$ cat src/rtl/instr_seq_ctrl_pkg.sv
// Shared definitions for the accumulator CPU sequencer: opcodes, fetch
// strobe codes and the sequencer state encoding.
package cpu_ctrl_pkg;

  localparam logic [2:0] OP_ADD = 3'b000;
  localparam logic [2:0] OP_SUB = 3'b001;
  localparam logic [2:0] OP_AND = 3'b010;
  localparam logic [2:0] OP_XOR = 3'b011;
  localparam logic [2:0] OP_LDA = 3'b100;
  localparam logic [2:0] OP_STA = 3'b101;
  localparam logic [2:0] OP_JMP = 3'b110;
  localparam logic [2:0] OP_HLT = 3'b111;

  localparam logic [1:0] FETCH_NONE = 2'b00;
  localparam logic [1:0] FETCH_B1   = 2'b01;
  localparam logic [1:0] FETCH_B2   = 2'b10;

  typedef enum logic [2:0] {
    ST_IDLE,
    ST_F1,
    ST_F2,
    ST_DEC,
    ST_RD,
    ST_WR,
    ST_HALT,
    ST_ERR
  } state_t;

  // The four ALU opcodes occupy the lower half of the opcode space.
  function automatic logic is_alu_op(input logic [2:0] op);
    return (op[2] == 1'b0);
  endfunction

endpackage

$ cat src/rtl/instr_seq_ctrl_if.sv
// Handshake/strobe bundle between the sequencer (master) and the
// memory port / instruction register / PC / ALU side (slave).
interface instr_seq_ctrl_if;

  logic       start_i;
  logic [2:0] ins_i;
  logic       mem_ready_i;
  logic [1:0] fetch_o;
  logic       mem_rd_o;
  logic       mem_wr_o;
  logic       addr_sel_o;
  logic       pc_inc_o;
  logic       pc_load_o;
  logic       alu_en_o;
  logic       acc_we_o;
  logic       busy_o;
  logic       halted_o;
  logic       err_o;

  modport master (
    input  start_i, ins_i, mem_ready_i,
    output fetch_o, mem_rd_o, mem_wr_o, addr_sel_o, pc_inc_o, pc_load_o,
           alu_en_o, acc_we_o, busy_o, halted_o, err_o
  );

  modport slave (
    output start_i, ins_i, mem_ready_i,
    input  fetch_o, mem_rd_o, mem_wr_o, addr_sel_o, pc_inc_o, pc_load_o,
           alu_en_o, acc_we_o, busy_o, halted_o, err_o
  );

endinterface

$ cat src/rtl/instr_seq_ctrl_mem_wait_timer.sv
// Memory wait watchdog: counts cycles spent waiting for mem_ready and flags
// the cycle in which the MEM_TIMEOUT-th consecutive wait cycle occurs.
module mem_wait_timer #(
  parameter int MEM_TIMEOUT = 16,
  parameter int TO_W        = 5
) (
  input  logic clk,
  input  logic rst_n,
  input  logic clear_i,
  input  logic tick_i,
  output logic expired_o
);

  localparam logic [TO_W-1:0] LAST = TO_W'(MEM_TIMEOUT - 1);

  logic [TO_W-1:0] count_q, count_d;

  assign expired_o = tick_i && (count_q == LAST);

  // Clear on every state change; otherwise count wait cycles, saturating.
  always_comb begin
    count_d = count_q;
    if (clear_i) begin
      count_d = '0;
    end else if (tick_i && (count_q != LAST)) begin
      count_d = count_q + TO_W'(1);
    end
  end

  // Counter register.
  always_ff @(posedge clk or negedge rst_n) begin
    if (!rst_n) begin
      count_q <= '0;
    end else begin
      count_q <= count_d;
    end
  end

endmodule

$ cat src/rtl/instr_seq_ctrl.sv
// Fetch/decode/execute sequencer for the 8-bit accumulator CPU.
// Optional memory wait timeout (ERR state) is built when MEM_TIMEOUT_EN is
// defined; otherwise memory waits are unbounded and err is tied low.
module instr_seq_ctrl
  import cpu_ctrl_pkg::*;
#(
  parameter int MEM_TIMEOUT = 16,
  parameter int TO_W        = 5
) (
  input  logic             clk,
  input  logic             rst_n,
  instr_seq_ctrl_if.master bus
);

  state_t     state_q, state_d;
  logic       alu_op_q, alu_op_d;
  logic       timeout;
  logic [1:0] fetch;
  logic       mem_rd, mem_wr, addr_sel, pc_inc, pc_load, alu_en, acc_we;

  // State and latched opcode class; reset abandons any pending request.
  always_ff @(posedge clk or negedge rst_n) begin
    if (!rst_n) begin
      state_q  <= ST_IDLE;
      alu_op_q <= 1'b0;
    end else begin
      state_q  <= state_d;
      alu_op_q <= alu_op_d;
    end
  end

`ifdef MEM_TIMEOUT_EN
  logic wait_tick, wait_clear;

  assign wait_tick  = ((state_q == ST_F1) || (state_q == ST_F2) ||
                       (state_q == ST_RD) || (state_q == ST_WR)) && !bus.mem_ready_i;
  assign wait_clear = (state_d != state_q);

  mem_wait_timer #(
    .MEM_TIMEOUT(MEM_TIMEOUT),
    .TO_W       (TO_W)
  ) u_mem_wait_timer (
    .clk      (clk),
    .rst_n    (rst_n),
    .clear_i  (wait_clear),
    .tick_i   (wait_tick),
    .expired_o(timeout)
  );
`else
  logic unused_cfg;
  assign unused_cfg = (MEM_TIMEOUT > (1 << TO_W));
  assign timeout    = 1'b0;
`endif

  // Next state and strobes; fetch/pc_inc/acc_we fire only in the ready cycle.
  always_comb begin
    state_d  = state_q;
    alu_op_d = alu_op_q;
    fetch    = FETCH_NONE;
    mem_rd   = 1'b0;
    mem_wr   = 1'b0;
    addr_sel = 1'b0;
    pc_inc   = 1'b0;
    pc_load  = 1'b0;
    alu_en   = 1'b0;
    acc_we   = 1'b0;
    case (state_q)
      ST_IDLE, ST_HALT: begin
        if (bus.start_i) state_d = ST_F1;
      end
      ST_F1: begin
        mem_rd = 1'b1;
        if (bus.mem_ready_i) begin
          fetch   = FETCH_B1;
          pc_inc  = 1'b1;
          state_d = ST_F2;
        end else if (timeout) begin
          state_d = ST_ERR;
        end
      end
      ST_F2: begin
        mem_rd = 1'b1;
        if (bus.mem_ready_i) begin
          fetch   = FETCH_B2;
          pc_inc  = 1'b1;
          state_d = ST_DEC;
        end else if (timeout) begin
          state_d = ST_ERR;
        end
      end
      ST_DEC: begin
        alu_op_d = is_alu_op(bus.ins_i);
        case (bus.ins_i)
          OP_ADD, OP_SUB, OP_AND, OP_XOR, OP_LDA: state_d = ST_RD;
          OP_STA: state_d = ST_WR;
          OP_JMP: begin
            pc_load = 1'b1;
            state_d = ST_F1;
          end
          OP_HLT:  state_d = ST_HALT;
          default: state_d = ST_HALT;
        endcase
      end
      ST_RD: begin
        mem_rd   = 1'b1;
        addr_sel = 1'b1;
        if (bus.mem_ready_i) begin
          acc_we  = 1'b1;
          alu_en  = alu_op_q;
          state_d = ST_F1;
        end else if (timeout) begin
          state_d = ST_ERR;
        end
      end
      ST_WR: begin
        mem_wr   = 1'b1;
        addr_sel = 1'b1;
        if (bus.mem_ready_i) begin
          state_d = ST_F1;
        end else if (timeout) begin
          state_d = ST_ERR;
        end
      end
      ST_ERR:  state_d = ST_ERR;
      default: state_d = ST_IDLE;
    endcase
  end

  assign bus.fetch_o    = fetch;
  assign bus.mem_rd_o   = mem_rd;
  assign bus.mem_wr_o   = mem_wr;
  assign bus.addr_sel_o = addr_sel;
  assign bus.pc_inc_o   = pc_inc;
  assign bus.pc_load_o  = pc_load;
  assign bus.alu_en_o   = alu_en;
  assign bus.acc_we_o   = acc_we;
  assign bus.busy_o     = (state_q == ST_F1) || (state_q == ST_F2) || (state_q == ST_DEC) ||
                          (state_q == ST_RD) || (state_q == ST_WR);
  assign bus.halted_o   = (state_q == ST_HALT);
`ifdef MEM_TIMEOUT_EN
  assign bus.err_o      = (state_q == ST_ERR);
`else
  assign bus.err_o      = 1'b0;
`endif

endmodule
$ cat src/flat_wrapper.sv
// flat-port wrapper written by rule: the top's interface ports become plain ports
module instr_seq_ctrl_flat import cpu_ctrl_pkg::*;
#(
  parameter int MEM_TIMEOUT = 16,
  parameter int TO_W        = 5
)
  (clk, rst_n, bus_start_i, bus_ins_i, bus_mem_ready_i, bus_fetch_o, bus_mem_rd_o, bus_mem_wr_o, bus_addr_sel_o, bus_pc_inc_o, bus_pc_load_o, bus_alu_en_o, bus_acc_we_o, bus_busy_o, bus_halted_o, bus_err_o);
  instr_seq_ctrl_if bus_i ();
  input  logic clk;
  input  logic rst_n;
  input wire logic [$bits(bus_i.start_i)-1:0] bus_start_i;
  input wire logic [$bits(bus_i.ins_i)-1:0] bus_ins_i;
  input wire logic [$bits(bus_i.mem_ready_i)-1:0] bus_mem_ready_i;
  output wire logic [$bits(bus_i.fetch_o)-1:0] bus_fetch_o;
  output wire logic [$bits(bus_i.mem_rd_o)-1:0] bus_mem_rd_o;
  output wire logic [$bits(bus_i.mem_wr_o)-1:0] bus_mem_wr_o;
  output wire logic [$bits(bus_i.addr_sel_o)-1:0] bus_addr_sel_o;
  output wire logic [$bits(bus_i.pc_inc_o)-1:0] bus_pc_inc_o;
  output wire logic [$bits(bus_i.pc_load_o)-1:0] bus_pc_load_o;
  output wire logic [$bits(bus_i.alu_en_o)-1:0] bus_alu_en_o;
  output wire logic [$bits(bus_i.acc_we_o)-1:0] bus_acc_we_o;
  output wire logic [$bits(bus_i.busy_o)-1:0] bus_busy_o;
  output wire logic [$bits(bus_i.halted_o)-1:0] bus_halted_o;
  output wire logic [$bits(bus_i.err_o)-1:0] bus_err_o;
  assign bus_i.start_i = bus_start_i;
  assign bus_i.ins_i = bus_ins_i;
  assign bus_i.mem_ready_i = bus_mem_ready_i;
  assign bus_fetch_o = bus_i.fetch_o;
  assign bus_mem_rd_o = bus_i.mem_rd_o;
  assign bus_mem_wr_o = bus_i.mem_wr_o;
  assign bus_addr_sel_o = bus_i.addr_sel_o;
  assign bus_pc_inc_o = bus_i.pc_inc_o;
  assign bus_pc_load_o = bus_i.pc_load_o;
  assign bus_alu_en_o = bus_i.alu_en_o;
  assign bus_acc_we_o = bus_i.acc_we_o;
  assign bus_busy_o = bus_i.busy_o;
  assign bus_halted_o = bus_i.halted_o;
  assign bus_err_o = bus_i.err_o;
  instr_seq_ctrl #(.MEM_TIMEOUT(MEM_TIMEOUT), .TO_W(TO_W)) u_core (.clk(clk), .rst_n(rst_n), .bus(bus_i));
endmodule
$ cat config.mk
export PLATFORM = ihp-sg13g2
export DESIGN_NAME = instr_seq_ctrl_flat
export DESIGN_NICKNAME = d
export VERILOG_FILES = /design/src/rtl/instr_seq_ctrl_pkg.sv /design/src/rtl/instr_seq_ctrl_if.sv /design/src/rtl/instr_seq_ctrl_mem_wait_timer.sv /design/src/rtl/instr_seq_ctrl.sv /design/src/flat_wrapper.sv
export SDC_FILE = /design/constraint.sdc
export NUM_CORES = 1
export LEC_CHECK = 0
export BUFFER_PORTS_ARGS = -buffer_cell sg13g2_buf_2
export CORE_AREA = 22 22 85 88
export CTS_CLUSTER_DIAMETER = 200
export CTS_CLUSTER_SIZE = 5
export DETAILED_ROUTE_END_ITERATION = 12
export DIE_AREA = 0 0 107 110
export SLEW_MARGIN = 40
export SYNTH_ARGS = -nofsm -noshare
export SYNTH_HDL_FRONTEND = slang
export SYNTH_SLANG_ARGS = --single-unit
export TNS_END_PERCENT = 100
$ cat constraint.sdc
create_clock -name clk -period 1.1 [get_ports clk]
set_input_delay 0.11 -clock clk [delete_from_list [all_inputs] [get_ports clk]]
set_output_delay 0.11 -clock clk [all_outputs]
set_load 0.02 [all_outputs]
==> results of run 1 <==
## cell families (layout without fill, tap and decap cells)
| family | Yosys count | count (layout) | synth area share, % |
|---|---|---|---|
| other cells | 1 | 1 | 1.04 |
| mux | 2 | 2 | 5.18 |
| buf+inv | 9 | 31 | 15.8 |
| compound gates | 9 | 9 | 12.2 |
| flops | 4 | 4 | 28.0 |
| simple gates | 21 | 21 | 31.6 |
| xor+xnor | 3 | 3 | 6.22 |
## routing by layer
metal   up-vias  GRT usage (%)
Metal3        2           3.54
Metal2      176           5.11
Metal5        -              0
Metal1      212              -
Metal4        0              0
## per-stage QoR
step / hold slack (ps) / utilization, % / power (W) / instance area, sq um / instances
5_1_grt: 137 / 21.1 / 0.00112 / 851 / 71
6_report: 134 / 21.1 / 0.00103 / 851 / 71
3_5_place_dp: 278 / 20.1 / 0.000929 / 811 / 67
3_3_place_gp: 280 / 20.1 / 0.000920 / 811 / 67
2_1_floorplan: 191 / - / 0.000824 / 700 / 49
4_1_cts: 135 / 20.7 / 0.00102 / 838 / 70
## state kept, by name, indices dropped and copies added (netlist names)
register and flops:
u_core.state_q 3, u_core.alu_op_q 1
## worst reg2reg max path, stage by stage, from the launching register on
cell and delay [ps]:
dfrbpq_1 250, buf_1 140, xnor2_1 110, mux2_1 180, a22oi_1 80
## synthesized netlist by cell type
cell type  n  area share (%)
a21oi_1    6             7.8
a22oi_1    2             3.1
and2_1     1             1.3
and3_1     2             3.6
buf_1      1             1.0
buf_2      1             1.3
buf_8      3              10
dfrbpq_1   4              28
inv_1      3             2.3
inv_2      1             1.0
mux2_1     2             5.2
nand2_1    2             2.1
nand2b_1   2             2.6
nand3_1    2             2.6
nand3b_1   2             3.6
nor2_1     3             3.1
nor2b_1    1             1.3
nor3_1     3             3.9
nor4_2     2             6.2
o21ai_1    1             1.3
or2_1      1             1.3
tielo      1             1.0
xnor2_1    1             2.1
xor2_1     2             4.1
## where the power goes
part           switching [W]  internal [W]
combinational       0.000314      0.000257
clock              0.0000416     0.0000533
sequential         0.0000620      0.000302
## path summary, 6_finish.rpt
kind	from	endpoint	cells past startpoint
hold reg to reg	u_core.alu_op_q	u_core.alu_op_q	2
hold / removal	bus_ins_i[2]	u_core.alu_op_q	2
setup / recovery	u_core.state_q[2]	bus_pc_inc_o	5
setup reg to reg	u_core.state_q[2]	u_core.state_q[0]	4
max in group asynchronous	rst_n	u_core.state_q[2]	1
min in group asynchronous	rst_n	u_core.state_q[1]	1
## timing repair
action / CTS / global route
setup buffers: 0 / 1
setup endpoints to repair: 0 / 1
hold buffers: 0 / 0
gates resized for setup: 0 / 3
## layout make-up
type                    count  area, sq um  share of cell area, %
flip-flops and latches      4          200                   23.5
inverters                   4         23.6                   2.77
repair buffers             24          207                   24.3
multi-input cells          35          386                   45.4
tie cells                   1         7.26                  0.853
clock buffers               3         27.2                   3.20
==> results.md, run 1 <==
- Status: complete, no violations
- Antenna Cells: 0
- Worst VDD drop: 3.27 mV
- Worst Path Class, Setup: reg -> out
- Post-synthesis cell count: 49
- DRT iter0 DRCs: 23
- Max-fanout violation count: 0
- Setup-failing EPs final: 0
- Unrepaired setup endpoints after global routing: false
- Initial antenna violation count: 0
- Via count: 390
- Layout area overhead: 21.5%
- Core area: 4040 sq um
- DRT Pass-1 Iters: 2
- Startpoint types: register
- Per-cell routed wire length: 24.5 um
- Worst EP arrival: 900 ps
- CTS tree: done
- Row cnt: 17
- Final Max Slew Viols: 0
- Yosys cell types: 24
- Crit path buffers/inverters: 2
- Tcrit/Tclk final: 91.9%
- Endpoints failing hold: 0
- Syn nets: 56
- RePlAce Congestion: 0.504
- Global-route wire length before repair: 2550 um
- Power per cell area: 1210 nW/um^2
- Largest net degree at the start of global routing: 9
- CTS Buffer Depth: 2
- Leading cell types in the layout, fill and taps excluded: buf_2, a21oi_1, buf_1
- Hold WC Path Type: in -> reg
- HPWL after DPL: 1440 um
- Slowest CP cell: dfrbpq_1
- Fillers: 310
- Crit path time final: 1010 ps
- WL Metal2: 983 um
- Well Taps: 0
- Max-Cap Viols: 0
- Residual DRC count: 0
- Initial core utilization: 17.3%
- Drt total wl: 1740 um
- CTS Sinks: 4
- H-tree Lvls: 1
- # IOs: 19
- Worst skew pair latency: 140 ps
- Clock transition at path regs: 40 ps
- Delay-heaviest family, CP: simple AND/OR/NAND/NOR gates
- Maximum clock frequency: 0.989 GHz
- Setup TNS: 0 ps
- DR WL Metal3: 756 um
- Layout cell share with drive strength beyond 1: 36.6%
- Fin Clk Skew: 4.88 ps
- Total track usage: 2.12%
- Syn Area/Cell: 14.3 sq um
- DIE AREA: 11,800 sq um
- Max Used Layer: Metal4
- Nets@finish: 80
- DIE HEIGHT: 110 um
- CP Capture Type: primary output
- FF-to-FF setup slack: 210 ps
- Dpl ws: 218 ps
- Final antenna-violating net count: 0
- Headroom to the max-slew limit: 93.6%
- Worst slew pin tran: 160 ps
- Yosys reg bits: 4
- Leak: 200 nW
- Port Buf Inserts: 17
- Vias per Instance: 5.49
- Grt total ovfl: 0
- Worst-path fanout max: 7
- CP peak stage delay: 230 ps
- Final worst slack: 88.6 ps
- Worst path cell trace: buf_1, nor2_1, and3_1, or2_1, buf_2
- Synth Warn #: 1
- Sequential fraction of the synthesis area: 28.0%
- TritonCTS buffer count: 3
- Vias in the first global route: 415
- Root buf cell: buf_2
- Synth Cell Area: 700 sq um
- WL Metal4: 3 um
- Die X-Extent: 107 um
- CP required: 990 ps
- Commonest non-fill, non-tap cell in the layout: buf_2
Power figures use the tool's default switching activity.
==> run 2: changes to the inputs <==
--- a/config.mk
+++ b/config.mk
@@ -6,11 +6,12 @@
 export NUM_CORES = 1
 export LEC_CHECK = 0
 export BUFFER_PORTS_ARGS = -buffer_cell sg13g2_buf_2
-export CORE_AREA = 22 22 85 88
+export CAP_MARGIN = 25
+export CORE_AREA = 20 20 83 86
 export CTS_CLUSTER_DIAMETER = 200
 export CTS_CLUSTER_SIZE = 5
 export DETAILED_ROUTE_END_ITERATION = 12
-export DIE_AREA = 0 0 107 110
+export DIE_AREA = 0 0 103 106
 export SLEW_MARGIN = 40
 export SYNTH_ARGS = -nofsm -noshare
 export SYNTH_HDL_FRONTEND = slang
==> run 2 against run 1 <==
Against the previous run:
- fmax increased by 1.1%
- first-iteration DRC count fell by 8.7%
- design area is 1.9% lower
- critical path type unchanged
- critical endpoint is now bus_pc_load_o
- largest power group unchanged
==> results.md, run 2 (same netlist as run 1, synthesis figures left out) <==
- Hold WC Path Type: in -> reg
- Initial antenna violation count: 0 (unchanged)
- HPWL after DPL: 1340 um (-6.7%)
- CP required: 990 ps (about the same)
- Switch share: 40.0% (-0.59 points)
- CTS Sinks: 4 (unchanged)
- Well Taps: 0 (unchanged)
- Internal power: 0.000599 W (-2.2%)
- Fin Clk Skew: 1.40 ps (-3.47 ps)
- Largest net degree at the start of global routing: 9 (unchanged)
- Status: complete, no violations
- Initial core utilization: 18.6% (+1.2 points)
- Layout cell share with drive strength beyond 1: 36.2% (-0.39 points)
- Headroom to the max-slew limit: 93.6% (about the same)
- Layout area overhead: 19.2%
- DIE HEIGHT: 106 um (-3.6%)
- TritonCTS buffer count: 3 (unchanged)
- Row cnt: 16 (-1)
- Clk pwr share: 8.8% (-0.4 points)
- Worst EP arrival: 890 ps (about the same)
- Unrepaired setup endpoints after global routing: false
- Per-cell routed wire length: 22.5 um (-8.5%)
- Vias in the first global route: 373 (-10%)
- Power per cell area: 1200 nW/um^2 (-1.3%)
- Root buf cell: buf_2
- Largest Register: u_core.state_q
- Global-route wire length before repair: 2280 um (-10%)
- # IOs: 19 (unchanged)
- Residual DRC count: 0 (unchanged)
- Total track usage: 2.05% (-0.069 points)
- Leak: 185 nW (-7.7%)
- Vias per Instance: 5.19 (-5.5%)
- Worst-path fanout max: 8 (+1)
- Worst skew pair latency: 130 ps (about the same)
- Crit path time final: 1000 ps (-11.2 ps)
- Endpoints failing hold: 0 (unchanged)
- Final antenna-violating net count: 0 (unchanged)
- Core area: 3770 sq um (-6.6%)
- Tcrit/Tclk final: 90.9% (-1.0 points)
- Via count: 358 (-8.2%)
- Setup TNS: 0 ps (unchanged)
- Max-fanout violation count: 0 (unchanged)
- DRT Pass-1 Iters: 2 (unchanged)
- Port Buf Inserts: 17 (unchanged)
- Nets@finish: 78 (-2.5%)
- Startpoint types: register
- CTS Buffer Depth: 2 (unchanged)
- Leading cell types in the layout, fill and taps excluded: buf_2, a21oi_1, buf_1
- Die X-Extent: 103 um (-3.7%)
- DRT iter0 DRCs: 21 (-8.7%)
- Antenna Cells: 0 (unchanged)
- Drt total wl: 1550 um (-11%)
- Max FFs per register: 3 (unchanged)
- Clock transition at path regs: 30 ps (about the same)
- Worst VDD drop: 3.99 mV (+22%)
- RePlAce Congestion: 0.510 (+1.1%)
- Comb pwr share: 55.0% (-0.4 points)
- Reg power frac: 36.2% (+0.9 points)
- Total power: 0.000997 W (-3.2%)
- Biggest regs: u_core.state_q x3, u_core.alu_op_q x1
- Worst Path Class, Setup: reg -> out
- DIE AREA: 10,900 sq um (-7.2%)
- Setup-failing EPs final: 0 (unchanged)
- Grt total ovfl: 0 (unchanged)
- Max-Cap Viols: 0 (unchanged)
- Commonest non-fill, non-tap cell in the layout: buf_2
- CTS tree: done
- CP Capture Type: primary output
- Post-CTS Hold Buffers: 0 (unchanged)
- Worst slew pin tran: 160 ps (+0.393 ps)
- Net Switching: 0.000398 W (-4.6%)
- Maximum clock frequency: 1.00 GHz (+1.1%)
- Final Max Slew Viols: 0 (unchanged)
- H-tree Lvls: 1 (unchanged)
-- run 2: final timing paths --
kind	start	to	slack, ps	depth (start not counted)
max	u_core.state_q[2]	bus_pc_load_o	100	4
min reg2reg	u_core.alu_op_q	u_core.alu_op_q	290	2
min	bus_ins_i[2]	u_core.alu_op_q	140	2
min in group asynchronous	rst_n	u_core.state_q[1]	170	1
max reg2reg	u_core.state_q[2]	u_core.state_q[0]	170	4
max in group asynchronous	rst_n	u_core.state_q[2]	910	1
-- run 2: metrics by stage --
step | cell area [sq um] | utilization, % | cells | hold slack, ps | setup slack [ps]
after global placement | 798 | 21.2 | 65 | 274 | 218
after CTS | 826 | 21.9 | 68 | 138 | 59.6
after floorplan | 700 | - | 49 | 191 | 236
after detailed placement | 798 | 21.2 | 65 | 280 | 185
final | 835 | 22.1 | 69 | 140 | 99.8
after global routing | 835 | 22.1 | 69 | 142 | 44.8
-- run 2: what timing repair did --
| action | in CTS | in global routing |
|---|---|---|
| gates resized for setup | 0 | 1 |
| endpoints found under the setup margin | 0 | 2 |
| setup buffers | 0 | 1 |
-- run 2: critical path, stage by stage, from the launching register on --
cell,delay [ps]
dfrbpq_1,240
buf_1,150
nand3b_1,160
nor2_1,90
buf_2,110
-- run 2: final cells by class --
type | count | area (sq um)
fillers | 283 | 2940
multi-input cells | 35 | 386
flip-flops and latches | 4 | 198
repair buffers | 22 | 192
clock buffers | 3 | 27.2
inverters | 4 | 23.6
tie cells | 1 | 7.26
-- run 2: power groups by stage --
stage / clock network [W] / logic, W / registers, W
floorplan: 0 / 0.000503 / 0.000322
global placement: 0 / 0.000547 / 0.000356
detailed placement: 0 / 0.000555 / 0.000360
CTS: 0.0000898 / 0.000556 / 0.000358
global route: 0.0000996 / 0.000608 / 0.000370
finish: 0.0000877 / 0.000549 / 0.000361
-- run 2: layer usage --
| layer | global-route usage (%) | wire length [um] |
|---|---|---|
| Metal3 | 2.90 | 608 |
| Metal5 | 0 | 0 |
| Metal2 | 5.75 | 941 |
| Metal4 | 0 | 0 |
==> run 3: changes to the inputs <==
==> constraint.sdc (replaced) <==
create_clock -name clk -period 0.85 [get_ports clk]
set_input_delay 0.085 -clock clk [delete_from_list [all_inputs] [get_ports clk]]
set_output_delay 0.085 -clock clk [all_outputs]
set_load 0.02 [all_outputs]
==> run 3 against run 2 <==
Against the previous run:
- the flow now finishes with violations (setup timing)
- final cell count increased by 14%
- die area unchanged
- setup slack got worse by 130 ps
- largest power group unchanged
==> results.md, run 3 (same netlist as run 1, synthesis figures left out) <==
- Failing checks: setup timing
- Maximum clock frequency: 1.14 GHz
- Endpoints failing hold: 0 (unchanged)
- Total track usage: 2.33% (+0.28 points)
- Per-cell routed wire length: 22.8 um (+1.5%)
- Commonest non-fill, non-tap cell in the layout: buf_2
- # IOs: 19 (unchanged)
- Reg-to-Reg Start: u_core.state_q[2]
- Crit path buffers/inverters: 2 (unchanged)
- Max-Cap Viols: 0 (unchanged)
- Vias per Instance: 5.34 (+3.0%)
- Power per cell area: 1590 nW/um^2 (+33%)
- Design Area, Final: 1020 sq um (+23%)
- Vias in the first global route: 434 (+16%)
- Final std cells w/o fill: 79 (+14%)
- Well Taps: 0 (unchanged)
- Worst path cell trace: buf_8, nor4_2, and2_1, buf_2
- TritonCTS buffer count: 3 (unchanged)
- Leading cell types in the layout, fill and taps excluded: buf_2, buf_1, a21oi_1, buf_8
- Nets@finish: 88 (+13%)
- FF-to-FF setup slack: 60 ps (-110 ps)
- Grt total ovfl: 0 (unchanged)
- Capture point of the worst path: bus_alu_en_o
- DRT iter0 DRCs: 43 (+100%)
- Port Buf Inserts: 17 (unchanged)
- Worst slew pin tran: 125 ps (-34.8 ps)
- Via count: 422 (+18%)
- Stages on the worst setup path: 4 (unchanged)
- Headroom to the max-slew limit: 95.0% (+1.4 points)
- Global-route wire length before repair: 2700 um (+18%)
- Residual DRC count: 0 (unchanged)
- Worst Path Class, Setup: reg -> out
- Post-CTS Hold Buffers: 0 (unchanged)
- Layout cell share with drive strength beyond 1: 48.1% (+12 points)
- H-tree Lvls: 1 (unchanged)
- Max-fanout violation count: 0 (unchanged)
- Tcrit/Tclk final: 103%
- DRT Pass-1 Iters: 4 (+2)
- Final worst slack: -27.5 ps (-127 ps)
- Dpl cells: 69 (+6.2%)
- RePlAce Congestion: 0.509 (about the same)
- CP peak stage delay: 200 ps (-40 ps)
- CP Capture Type: primary output
- HPWL after DPL: 1450 um (+8.1%)
- Hold WC Path Type: in -> reg
- Total power: 0.00162 W (+63%)
- Clock transition at path regs: 30 ps (about the same)
- Die X-Extent: 103 um (unchanged)
- Antenna Cells: 0 (unchanged)
- CTS Sinks: 4 (unchanged)
- Worst-path fanout max: 6 (-2)
- Largest Register: u_core.state_q
- Max FFs per register: 3 (unchanged)
- Unrepaired setup endpoints after global routing: true
- Fillers: 275 (-2.8%)
- Crit path time final: 878 ps
- Setup-failing EPs final: 4 (+4)
- Biggest regs: u_core.state_q x3, u_core.alu_op_q x1
- Worst Setup SP: u_core.state_q[1]
- CTS tree: done
- Worst EP arrival: 790 ps (-100 ps)
- CP required: 760 ps (-230 ps)
- CTS Buffer Depth: 2 (unchanged)
- Drt total wl: 1800 um (+16%)
- Leak: 176 nW (-4.8%)
- DIE AREA: 10,900 sq um (unchanged)
- R2r endpoint: u_core.state_q[0]
- Slowest CP cell: dfrbpq_2
- Core area: 3770 sq um (unchanged)
- Placed Area: 844 sq um (+5.7%)
- Row cnt: 16 (unchanged)
- Final antenna-violating net count: 0 (unchanged)
- Delay-heaviest family, CP: simple AND/OR/NAND/NOR gates
- Dpl ws: 31.8 ps (-153 ps)
- Layout area overhead: 46.1%
- Initial antenna violation count: 0 (unchanged)
- Root buf cell: buf_2
- Final Max Slew Viols: 0 (unchanged)
- DIE HEIGHT: 106 um (unchanged)
- Worst skew pair latency: 140 ps (about the same)
- Worst VDD drop: 7.05 mV (+77%)
- Fin Clk Skew: 1.62 ps (+0.214 ps)
- Status: finished, violations left
- Initial core utilization: 18.6% (unchanged)
- Startpoint types: register
- R2R depth: 4 (unchanged)
- Largest net degree at the start of global routing: 8 (-1)
==> run 3: what timing repair did <==
action	CTS	global route
resized for setup	9	8
pin swaps	2	6
cloned	0	0
setup buffers	6	2
setup endpoints to repair	9	10
==> run 3: metal layers <==
metal   vias to the layer above  track usage, %  wire (um)
Metal2                      187            7.03       1060
Metal3                        6            2.93        691
Metal5                        -               0          0
Metal4                        0               0         54
Metal1                      229               -          -
==> run 3: stage by stage <==
stage	utilization, %	TNS (ps)	hold WS, ps
floorplan	-	0	166
global placement	22.4	0	262
detailed placement	22.4	0	262
CTS	25.8	-44.6	118
global route	27.1	-286	122
finish	27.1	-51.0	109
==> run 3: layout make-up <==
type	count	area [sq um]	share of cell area, %
repair buffers	32	356	34.8
inverters	4	25.4	2.48
clock buffers	3	27.2	2.66
flip-flops and latches	4	201	19.7
multi-input cells	35	406	39.7
tie cells	1	7.26	0.709
==> run 3: worst min-delay path by stage <==
stage               slack (ps)  cells after the start         endpoint    startpoint
floorplan                  170                      1  u_core.alu_op_q  bus_ins_i[2]
global placement           260                      2  u_core.alu_op_q  bus_ins_i[2]
detailed placement         260                      2  u_core.alu_op_q  bus_ins_i[2]
CTS                        120                      2  u_core.alu_op_q  bus_ins_i[2]
global route               120                      2  u_core.alu_op_q  bus_ins_i[2]
finish                     110                      2  u_core.alu_op_q  bus_ins_i[2]
==> run 3: worst register-to-register path: cells and delay by family, from the launching register on <==
kind | cells | stage delay (ps)
flip-flops | 1 | 210
AO/OA/AOI/OAI | 1 | 80
multiplexers | 1 | 180
buffers and inverters | 1 | 100
XOR/XNOR | 1 | 90
==> run 3: power breakdown <==
part | internal (W) | switching (W)
Combinational | 0.000543 | 0.000495
Clock | 0.0000688 | 0.0000487
Sequential | 0.000396 | 0.0000713
Total | 0.00101 | 0.000615
